<file path="src/rtl/sequence_generator_serial_tx.sv">
// Serial bit-pattern transmitter.
// Accepts a parallel pattern and a repeat count over a valid/ready handshake, then shifts the
// pattern out one bit per clock, repeating it repeat_cnt times with GAP idle cycles between
// repetitions. A one-cycle done pulse marks completion.
// Optional build macro: SEQGEN_LSB_FIRST_EN -- when defined, bits are sent LSB first instead of
// MSB first. Timing, handshake and counts are the same in both builds.
module sequence_generator_serial_tx #(
  parameter int unsigned PAT_W = 4,
  parameter int unsigned CNT_W = 4,
  parameter int unsigned GAP   = 1
) (
  input  logic             clk,
  input  logic             rst,
  input  logic             start_valid,
  output logic             start_ready,
  input  logic [PAT_W-1:0] pattern,
  input  logic [CNT_W-1:0] repeat_cnt,
  output logic             x,
  output logic             x_valid,
  output logic             busy,
  output logic             done
);

  localparam int unsigned BitW = (PAT_W > 1) ? $clog2(PAT_W) : 1;
  localparam int unsigned GapW = (GAP > 0) ? (($clog2(GAP + 1) > 0) ? $clog2(GAP + 1) : 1) : 1;
  localparam logic [BitW-1:0] BitLast = BitW'(PAT_W - 1);
  localparam logic [GapW-1:0] GapLoad = GapW'((GAP > 0) ? (GAP - 1) : 0);
  localparam bit GapEn = (GAP > 0);

  typedef enum logic [1:0] {
    StIdle = 2'd0,
    StSend = 2'd1,
    StGap  = 2'd2,
    StDone = 2'd3
  } state_e;

  state_e           state_q, state_d;
  logic [PAT_W-1:0] shreg_q, shreg_d;   // bits still to go, head bit is next on x
  logic [PAT_W-1:0] pat_q, pat_d;       // captured copy used to reload each repetition
  logic [BitW-1:0]  bit_q, bit_d;
  logic [CNT_W-1:0] rep_q, rep_d;
  logic [GapW-1:0]  gap_q, gap_d;
  logic             x_q, x_d;
  logic             x_valid_q, x_valid_d;
  logic             busy_q, busy_d;
  logic             done_q, done_d;

  // Advance the shift register by one bit in the configured direction.
  function automatic logic [PAT_W-1:0] shift_pat(input logic [PAT_W-1:0] v);
`ifdef SEQGEN_LSB_FIRST_EN
    return v >> 1;
`else
    return v << 1;
`endif
  endfunction

  // Bit that appears on x when the shift register holds v.
  function automatic logic head_bit(input logic [PAT_W-1:0] v);
`ifdef SEQGEN_LSB_FIRST_EN
    return v[0];
`else
    return v[PAT_W-1];
`endif
  endfunction

  // Next-state, datapath and registered-output decode.
  always_comb begin
    state_d = state_q;
    shreg_d = shreg_q;
    pat_d   = pat_q;
    bit_d   = bit_q;
    rep_d   = rep_q;
    gap_d   = gap_q;

    case (state_q)
      StIdle: begin
        if (start_valid) begin
          pat_d   = pattern;
          shreg_d = pattern;
          rep_d   = repeat_cnt;
          bit_d   = BitLast;
          state_d = (repeat_cnt == '0) ? StDone : StSend;
        end
      end
      StSend: begin
        if (bit_q != '0) begin
          shreg_d = shift_pat(shreg_q);
          bit_d   = bit_q - BitW'(1);
        end else begin
          // Last bit of this repetition is on x now.
          rep_d = rep_q - CNT_W'(1);
          if (rep_q <= CNT_W'(1)) begin
            state_d = StDone;
          end else if (GapEn) begin
            gap_d   = GapLoad;
            state_d = StGap;
          end else begin
            // Back-to-back: reload so the next repetition follows with no bubble.
            shreg_d = pat_q;
            bit_d   = BitLast;
          end
        end
      end
      StGap: begin
        if (gap_q == '0) begin
          shreg_d = pat_q;
          bit_d   = BitLast;
          state_d = StSend;
        end else begin
          gap_d = gap_q - GapW'(1);
        end
      end
      StDone: begin
        state_d = StIdle;
      end
      default: begin
        state_d = StIdle;
      end
    endcase

    // Outputs are registered, so decode them from the state being entered.
    x_valid_d = (state_d == StSend);
    x_d       = (state_d == StSend) ? head_bit(shreg_d) : 1'b0;
    busy_d    = (state_d == StSend) || (state_d == StGap);
    done_d    = (state_d == StDone);
  end

  // State, datapath and output registers with asynchronous reset.
  always_ff @(posedge clk or posedge rst) begin
    if (rst) begin
      state_q   <= StIdle;
      shreg_q   <= '0;
      pat_q     <= '0;
      bit_q     <= '0;
      rep_q     <= '0;
      gap_q     <= '0;
      x_q       <= 1'b0;
      x_valid_q <= 1'b0;
      busy_q    <= 1'b0;
      done_q    <= 1'b0;
    end else begin
      state_q   <= state_d;
      shreg_q   <= shreg_d;
      pat_q     <= pat_d;
      bit_q     <= bit_d;
      rep_q     <= rep_d;
      gap_q     <= gap_d;
      x_q       <= x_d;
      x_valid_q <= x_valid_d;
      busy_q    <= busy_d;
      done_q    <= done_d;
    end
  end

  // Ready is decoded straight from state so an accept can happen in any IDLE cycle.
  always_comb begin
    start_ready = (state_q == StIdle);
    x           = x_q;
    x_valid     = x_valid_q;
    busy        = busy_q;
    done        = done_q;
  end

endmodule

</file>
<file path="config.mk">
export PLATFORM = ihp-sg13g2
export DESIGN_NAME = sequence_generator_serial_tx
export DESIGN_NICKNAME = d
export VERILOG_FILES = /design/src/rtl/sequence_generator_serial_tx.sv
export SDC_FILE = /design/constraint.sdc
export NUM_CORES = 1
export LEC_CHECK = 0
export BUFFER_PORTS_ARGS = -buffer_cell sg13g2_buf_2
export CAP_MARGIN = 0
export CORE_MARGIN = 20
export CORE_UTILIZATION = 23
export CTS_CLUSTER_SIZE = 5
export DETAILED_ROUTE_END_ITERATION = 16
export GPL_TIMING_DRIVEN = 0
export SYNTH_ARGS = -nofsm -noshare
export SYNTH_HDL_FRONTEND = slang
export SYNTH_SLANG_ARGS = --single-unit
</file>
<file path="constraint.sdc">
create_clock -name clk -period 2.65 [get_ports clk]
set_input_delay 0.1325 -clock clk [delete_from_list [all_inputs] [get_ports clk]]
set_output_delay 0.1325 -clock clk [all_outputs]
set_load 0.05 [all_outputs]
</file>
==> impl_metrics.py, run 1 <==
metrics = {
    "run_status": {
        "status": "completed",
    },
    "timing": {
        "setup_viol": 0,
        "setup_slack_ps": 1360,
        "fmaxAchievable_ghz": 0.774,
        "fanout_violations": 0,
        "max_slew_margin": 0.871,
        "hold_violations": 0,
        "worst_pin_slew_ps": 323,
        "drv_slew": 0,
        "rsz0062_at_grt": "false",
        "period_share": 0.488,
        "clock_skew_ps": 2.64,
        "min_period_ps": 1290,
        "fin_tns_setup_ps": 0,
    },
    "cts": {
        "postCtsSetupBuffers": 0,
        "cts_resized": 0,
        "cts_tree": "built",
        "clockBufferDepth": 2,
        "htree_num_levels": 2,
        "cts_sinks": 20,
        "ctsHoldBuffers": 0,
        "clk_pin_slew_worst_paths_ps": 40,
        "root_buffer": "buf_4",
        "clkLatencyLatePin_ps": 190,
        "cts_buffers": 5,
    },
    "final_layout": {
        "area_growth_pct": 14.2,
        "diodes": 0,
        "final_nets": 131,
        "drive_above_1_share": 0.212,
        "fillers": 505,
    },
    "synthesis": {
        "synth_cell_types": 24,
        "yosysTopAreaCell": "dfrbpq_1",
        "synth_top_area_frac": 0.567,
        "synth_area_um2": 1730,
        "ys_seq_area_frac": 0.567,
        "ys_ff_latch": 20,
        "synth_ff_type": "dfrbpq_1",
        "synth_area_leaders": "dfrbpq_1 57%, a22oi_1 5.6%, mux2_1 4.2%",
        "yosys_warnings": 1,
        "syn_nets": 104,
        "synth_top_cells_by_count": "20 x dfrbpq_1, 9 x a22oi_1, 8 x nor2_1, 7 x a21oi_1, 7 x o21ai_1",
        "postSynthCellCount": 93,
        "post-synth-top-count-cell": "dfrbpq_1",
        "syn_area_per_cell_um2": 18.6,
    },
    "drt": {
        "drc": 0,
        "vias_per_cell": 6.44,
        "dr.pass1.iters": 4,
        "num_vias": 760,
        "totalWireLength_mm": 3.03,
        "wl_per_cell_um": 25.6,
        "antenna_left": 0,
        "dr.first_iter.drc_count": 61,
    },
    "setup_path": {
        "path_max_fanout": 8,
        "crit_arrival_ps": 1360,
        "startpoint": "state_q[1]",
        "critPathRequiredTime_ps": 2720,
        "end_kind": "flip-flop",
        "rr_startpoint": "state_q[1]",
        "crit_type": "flip-flop to flip-flop",
        "setup.worst_path.start_class": "flip-flop",
    },
    "grt": {
        "grt-ovfl-total": 0,
        "grt_pass1_wl_mm": 4.87,
        "grt_util_all_layers": 0.0285,
        "antenna_found_initial": 0,
        "grt_pass1_vias": 783,
        "grt_max_degree": 9,
    },
    "die": {
        "die_h_um": 127,
        "die_w_um": 127,
        "rows": 22,
        "core-area_um2": 7190,
        "die_area_um2": 16100,
        "start_util": 0.241,
        "boundaryPins": 16,
        "taps": 0,
    },
    "place": {
        "port_buffers": 15,
        "place.gp.congestion": 0.453,
        "dp_hpwl_mm": 2.41,
        "place_ws_ps": 1380,
    },
    "power_and_ir_drop": {
        "power.total_uw": 1260,
        "swShare": 0.306,
        "vdd_drop_max_mv": 2.35,
        "sequentialPowerShare": 0.533,
        "comb_power_share": 0.362,
        "leakage_uw": 0.331,
        "p_int_uw": 874,
        "p_clk_frac": 0.105,
        "power_switching_uw": 386,
        "power_density_nw_per_um2": 639,
    },
    "worst_hold_path": {
        "min_from": "repeat_cnt[0]",
        "hold_path.class": "input port to flip-flop",
    },
    "run": {
        "drv_cap": 0,
    },
}
-- cell type report --
cell class / count / area [um^2] / share of cell area
Sequential cell: 20 / 980 / 0.496
Multi-Input combinational cell: 63 / 655 / 0.332
Timing Repair Buffer: 20 / 172 / 0.0873
Clock buffer: 5 / 72.6 / 0.0368
Buffer: 4 / 61.7 / 0.0312
Inverter: 6 / 32.7 / 0.0165
-- final timing paths --
path / to / slack [ps] / cells past startpoint
max in group asynchronous: state_q[1] / 2050 / 4
min: rep_q[0] / 130 / 3
min reg2reg: shreg_q[0] / 300 / 2
max: busy / 1360 / 8
max reg2reg: busy / 1360 / 8
min in group asynchronous: shreg_q[2] / 310 / 3
-- flip-flops by register name (all words and copies together), names as in the netlist --
name,cells
pat_q,4
shreg_q,4
x,1
x_valid,1
busy,1
state_q,2
rep_q,4
done,1
bit_q,2
-- cells by family (layout without fill, tap and decap cells) --
family,after synthesis,in the layout,synth area share
compound gates,28,28,0.169
flops,20,20,0.567
simple gates,30,30,0.160
buf+inv,10,35,0.0546
mux,4,4,0.0420
xor+xnor,1,1,0.00840
-- layer usage --
layer / wire, um / track usage
Metal2: 1820 / 0.0823
Metal3: 1130 / 0.0378
Metal4: 75 / 0
Metal5: 0 / 0
-- critical path, stage by stage (launching register included) --
cell and delay (ps):
dfrbpq_1 190, buf_8 80, buf_1 150, nand2b_1 130, buf_1 110, buf_1 180
nor2_1 90, a21o_1 140, xor2_1 100
-- power by group through the flow --
stage / Clock (uW) / Combinational, uW / Sequential, uW
6_report: 132 / 456 / 672
5_1_grt: 148 / 504 / 683
4_1_cts: 137 / 456 / 671
3_5_place_dp: 0 / 454 / 676
3_3_place_gp: 0 / 434 / 671
2_1_floorplan: 0 / 309 / 701
-- through the flow --
| stage | utilization | instances | hold slack [ps] | cell area, um^2 |
|---|---|---|---|---|
| 6_report | 0.275 | 118 | 127 | 1970 |
| 5_1_grt | 0.275 | 118 | 123 | 1970 |
| 4_1_cts | 0.275 | 118 | 124 | 1970 |
| 3_5_place_dp | 0.265 | 113 | 294 | 1900 |
| 3_3_place_gp | 0.260 | 108 | 276 | 1870 |
| 2_1_floorplan | - | 93 | 238 | 1730 |
-- placed cells by master (no fill, tap or decap) --
master / count
or2_2: 1
nand2_2: 1
nand2b_1: 1
buf_8: 2
nand2_1: 4
inv_1: 6
xor2_1: 1
nor3_1: 2
a221oi_1: 2
nor2b_2: 1
or4_1: 2
dfrbpq_1: 20
buf_4: 5
mux2_1: 4
and3_1: 1
buf_1: 7
a21oi_1: 7
buf_2: 15
and2_1: 4
nor2b_1: 2
a22oi_1: 9
nor4_1: 2
or2_1: 1
nor2_1: 8
o21ai_1: 7
a21o_1: 3
Note: power is estimated with default switching activity, not from simulation.
==> run 2: changes to the inputs <==
==> constraint.sdc (replaced) <==
create_clock -name clk -period 1.3 [get_ports clk]
set_input_delay 0.065 -clock clk [delete_from_list [all_inputs] [get_ports clk]]
set_output_delay 0.065 -clock clk [all_outputs]
set_load 0.05 [all_outputs]
==> run 2 against run 1 <==
Against the previous run:
- via count is 3.9% higher
- sequential share of layout area is 0.85 points lower
- register-to-register slack worse by 1200 ps
- die area stayed put
- largest cell class unchanged
- worst hold slack worse by 68 ps
- utilization is 0.48 points higher
- critical path depth stayed put
- global-route usage stayed put
- fmax is 10% higher
==> impl_metrics.py, run 2 (synthesized netlist as in run 1, its figures left out) <==
metrics = {
    "run_status": {
        "status": "completed",
    },
    "drt": {
        "totalWireLength_mm": 3.06,
        "drc": 0,
        "dr.pass1.iters": 4,
        "vias_per_cell": 6.48,
        "antenna_left": 0,
        "num_vias": 790,
        "wl_per_cell_um": 25.1,
        "dr.first_iter.drc_count": 46,
    },
    "timing": {
        "period_share": 0.904,
        "setup_viol": 0,
        "fanout_violations": 0,
        "clock_skew_ps": 3.01,
        "max_slew_margin": 0.899,
        "drv_slew": 0,
        "hold_violations": 0,
        "rsz0062_at_grt": "false",
        "min_period_ps": 1170,
        "fmaxAchievable_ghz": 0.851,
        "worst_pin_slew_ps": 253,
        "fin_tns_setup_ps": 0,
    },
    "setup_path": {
        "critPathRequiredTime_ps": 1360,
        "setup.worst_path.start_class": "flip-flop",
        "path_max_fanout": 8,
        "crit_arrival_ps": 1240,
        "end_kind": "flip-flop",
        "crit_type": "flip-flop to flip-flop",
    },
    "cts": {
        "cts_buffers": 5,
        "htree_num_levels": 2,
        "cts_sinks": 20,
        "clockBufferDepth": 2,
        "clk_pin_slew_worst_paths_ps": 40,
        "root_buffer": "buf_4",
        "clkLatencyLatePin_ps": 190,
        "cts_tree": "built",
    },
    "final_layout": {
        "most-common-layout-cells": "20 x dfrbpq_1, 18 x buf_2, 9 x a22oi_1",
        "diodes": 0,
        "final_nets": 135,
        "fin_area_um2": 2010,
        "largestRegisters": "pat_q (4), rep_q (4), shreg_q (4)",
        "drive_above_1_share": 0.230,
        "fillers": 502,
        "area_growth_pct": 16.2,
        "final_common_cell": "dfrbpq_1",
        "utilization": 0.280,
    },
    "power_and_ir_drop": {
        "leakage_uw": 0.330,
        "power_density_nw_per_um2": 1310,
        "vdd_drop_max_mv": 4.76,
    },
    "die": {
        "die_area_um2": 16100,
        "rows": 22,
        "core-area_um2": 7190,
        "boundaryPins": 16,
        "start_util": 0.241,
        "taps": 0,
        "die_h_um": 127,
        "die_w_um": 127,
    },
    "worst_hold_path": {
        "hold_path.class": "input port to flip-flop",
    },
    "grt": {
        "antenna_found_initial": 0,
        "grt_pass1_vias": 783,
        "grt_pass1_wl_mm": 4.87,
        "grt_max_degree": 9,
        "grt_util_all_layers": 0.0285,
        "grt-ovfl-total": 0,
    },
    "run": {
        "drv_cap": 0,
    },
    "place": {
        "place_area_um2": 1900,
        "port_buffers": 15,
        "place.gp.congestion": 0.453,
        "dp_hpwl_mm": 2.41,
    },
}
run 2: per-layer routing:
layer   vias up  wire [um]  GRT usage
Metal5        -          0          0
Metal3       21       1150     0.0378
Metal1      410          -          -
Metal2      359       1830     0.0823
Metal4        0         74          0
run 2: final timing paths:
| kind | start | end | slack [ps] | cells past startpoint |
|---|---|---|---|---|
| min | repeat_cnt[0] | rep_q[0] | 60 | 3 |
| max reg2reg | state_q[1] | busy | 130 | 8 |
| min reg2reg | shreg_q[0] | shreg_q[0] | 310 | 2 |
| min in group asynchronous | rst | shreg_q[2] | 250 | 3 |
| max in group asynchronous | rst | state_q[1] | 760 | 4 |
| max | state_q[1] | busy | 130 | 8 |
run 2: metrics by stage:
stage               setup WS (ps)  hold slack [ps]  cells  power [uW]
floorplan                    63.3              170     93        2060
CTS                          18.6             56.3    118        2580
finish                        125             58.8    122        2630
global placement              156              252    108        2250
global route                 39.6             55.4    122        2770
detailed placement           34.6              259    113        2300
run 2: power by group:
group | switching (uW) | total, uW | internal [uW]
combinational | 562 | 986 | 425
sequential | 115 | 1370 | 1260
clock | 127 | 269 | 141
total | 804 | 2630 | 1820
run 2: cell type report:
cell class / count / area (um^2) / area share
clock buffer: 5 / 72.6 / 0.0361
timing repair buffer: 24 / 207 / 0.103
buffer: 4 / 61.7 / 0.0307
multi-input combinational: 63 / 655 / 0.326
sequential: 20 / 980 / 0.488
inverter: 6 / 32.7 / 0.0163
run 2: timing repair:
item	CTS	global route
setup buffers	0	4
hold buffers	0	0
endpoints found under the setup margin	0	9
gates resized for setup	0	2
run 2: critical path: stages (launching register included):
cell,delay [ps]
dfrbpq_1,180
buf_8,80
buf_2,110
nand2b_1,130
buf_1,120
buf_2,130
nor2_1,90
a21o_1,110
xor2_1,100
==> run 3: changes to the inputs <==
--- a/config.mk
+++ b/config.mk
@@ -12,6 +12,7 @@
 export CTS_CLUSTER_SIZE = 5
 export DETAILED_ROUTE_END_ITERATION = 16
 export GPL_TIMING_DRIVEN = 0
+export MAX_ROUTING_LAYER = Metal4
 export SYNTH_ARGS = -nofsm -noshare
 export SYNTH_HDL_FRONTEND = slang
 export SYNTH_SLANG_ARGS = --single-unit
==> run 3 against run 2 <==
Against the previous run:
- critical path depth stayed put
- clock skew hardly changed
- register-to-register slack hardly changed
- non-clock buffer count stayed put
- combinational power hardly changed
- setup slack worse by 7.9 ps
- critical path type unchanged
==> impl_metrics.py, run 3 (synthesized netlist as in run 1, its figures left out) <==
metrics = {
    "place": {
        "place_ws_ps": 34.6,
        "dp.cells": 113,
        "port_buffers": 15,
        "place.gp.congestion": 0.553,
        "place_area_um2": 1900,
        "dp_hpwl_mm": 2.41,
    },
    "die": {
        "taps": 0,
        "core-area_um2": 7190,
        "die_h_um": 127,
        "rows": 22,
        "start_util": 0.241,
        "boundaryPins": 16,
        "die_w_um": 127,
        "die_area_um2": 16100,
    },
    "timing": {
        "fin_tns_setup_ps": 0,
        "hold_violations": 0,
        "clock_skew_ps": 3.05,
        "fmaxAchievable_ghz": 0.846,
        "worst_pin_slew_ps": 257,
        "setup_slack_ps": 118,
        "setup_viol": 0,
        "drv_slew": 0,
        "period_share": 0.910,
        "fanout_violations": 0,
        "min_period_ps": 1180,
        "rsz0062_at_grt": "false",
        "max_slew_margin": 0.898,
    },
    "drt": {
        "metal3_length_mm": 1.16,
        "dr.first_iter.drc_count": 62,
        "top_layer_used": "Metal4",
        "totalWireLength_mm": 3.03,
        "wl_per_cell_um": 24.9,
        "drc": 0,
        "metal2_length_mm": 1.80,
        "dr.pass1.iters": 4,
        "num_vias": 774,
        "antenna_left": 0,
        "route.metal4.wl_um": 76,
        "vias_per_cell": 6.34,
    },
    "worst_hold_path": {
        "hold_path.class": "input port to flip-flop",
    },
    "cts": {
        "htree_num_levels": 2,
        "cts_buffers": 5,
        "clk_pin_slew_worst_paths_ps": 40,
        "ctsHoldBuffers": 0,
        "clkLatencyLatePin_ps": 190,
        "cts_sinks": 20,
        "cts_tree": "built",
        "clockBufferDepth": 2,
        "root_buffer": "buf_4",
    },
    "power_and_ir_drop": {
        "power_density_nw_per_um2": 1310,
        "vdd_drop_max_mv": 4.75,
        "leakage_uw": 0.329,
    },
    "grt": {
        "grt_util_all_layers": 0.0396,
        "grt_pass1_vias": 795,
        "grt_pass1_wl_mm": 4.87,
        "grt_max_degree": 9,
        "grt-ovfl-total": 0,
        "antenna_found_initial": 0,
    },
    "setup_path": {
        "reg2reg_setup_slack_ps": 120,
        "worst_r2r_path_depth": 8,
        "critPathRequiredTime_ps": 1360,
        "path_max_fanout": 8,
        "reg2reg_to": "busy",
        "crit_path_end": "busy",
        "crit_arrival_ps": 1250,
        "end_kind": "flip-flop",
        "crit_type": "flip-flop to flip-flop",
        "rr_startpoint": "state_q[1]",
        "setup.worst_path.start_class": "flip-flop",
        "startpoint": "state_q[1]",
    },
    "final_layout": {
        "stdcell_count": 122,
        "diodes": 0,
        "drive_above_1_share": 0.230,
        "fillers": 503,
        "fin_area_um2": 2010,
        "final_common_cell": "dfrbpq_1",
        "largestRegisters": "pat_q (4), rep_q (4), shreg_q (4)",
        "most-common-layout-cells": "20 x dfrbpq_1, 18 x buf_2, 9 x a22oi_1",
        "area_growth_pct": 16.2,
        "final_nets": 135,
    },
    "run_status": {
        "status": "completed",
    },
    "run": {
        "drv_cap": 0,
    },
}
## run 3: worst max-delay path, cell delays in order (launching register included)
cell      delay [ps]
dfrbpq_1         180
buf_8             80
buf_2            110
nand2b_1         130
buf_1            120
buf_2            130
nor2_1            90
a21o_1           120
xor2_1           100
## run 3: layer usage
layer | vias up | global-route usage
Metal1 | 407 | -
Metal2 | 353 | 0.0814
Metal3 | 14 | 0.0380
Metal4 | 0 | 0
Metal5 | - | -
## run 3: final cells by class
cell class	count	area, um^2	area share
sequential	20	980	0.488
buffer	4	61.7	0.0307
inverter	6	32.7	0.0163
multi-input combinational	63	655	0.326
clock buffer	5	72.6	0.0361
timing repair buffer	24	207	0.103
## run 3: stage by stage
stage          total power, uW  utilization  hold slack (ps)
2_1_floorplan             2060            -              170
5_1_grt                   2770        0.280             55.4
3_3_place_gp              2250        0.260              252
4_1_cts                   2580        0.275             56.3
6_report                  2620        0.280             59.2
3_5_place_dp              2300        0.265              259
## run 3: timing repair
action / in CTS / in global routing
setup buffers: 0 / 4
hold endpoints to repair: 0 / 0
gates resized for setup: 0 / 2
setup endpoints to repair: 0 / 9
## run 3: worst min path at each step
stage / start / to / slack, ps / cells after the start
global route: repeat_cnt[0] / rep_q[0] / 60 / 3
global placement: repeat_cnt[0] / rep_q[0] / 250 / 3
finish: repeat_cnt[0] / rep_q[0] / 60 / 3
CTS: repeat_cnt[0] / rep_q[0] / 60 / 3
detailed placement: repeat_cnt[0] / rep_q[0] / 260 / 3
floorplan: repeat_cnt[0] / rep_q[0] / 170 / 2
## run 3: report_power, final
| part | internal, uW | switching (uW) |
|---|---|---|
| Combinational | 425 | 561 |
| Sequential | 1260 | 112 |
| Clock | 141 | 127 |
| Total | 1820 | 800 |
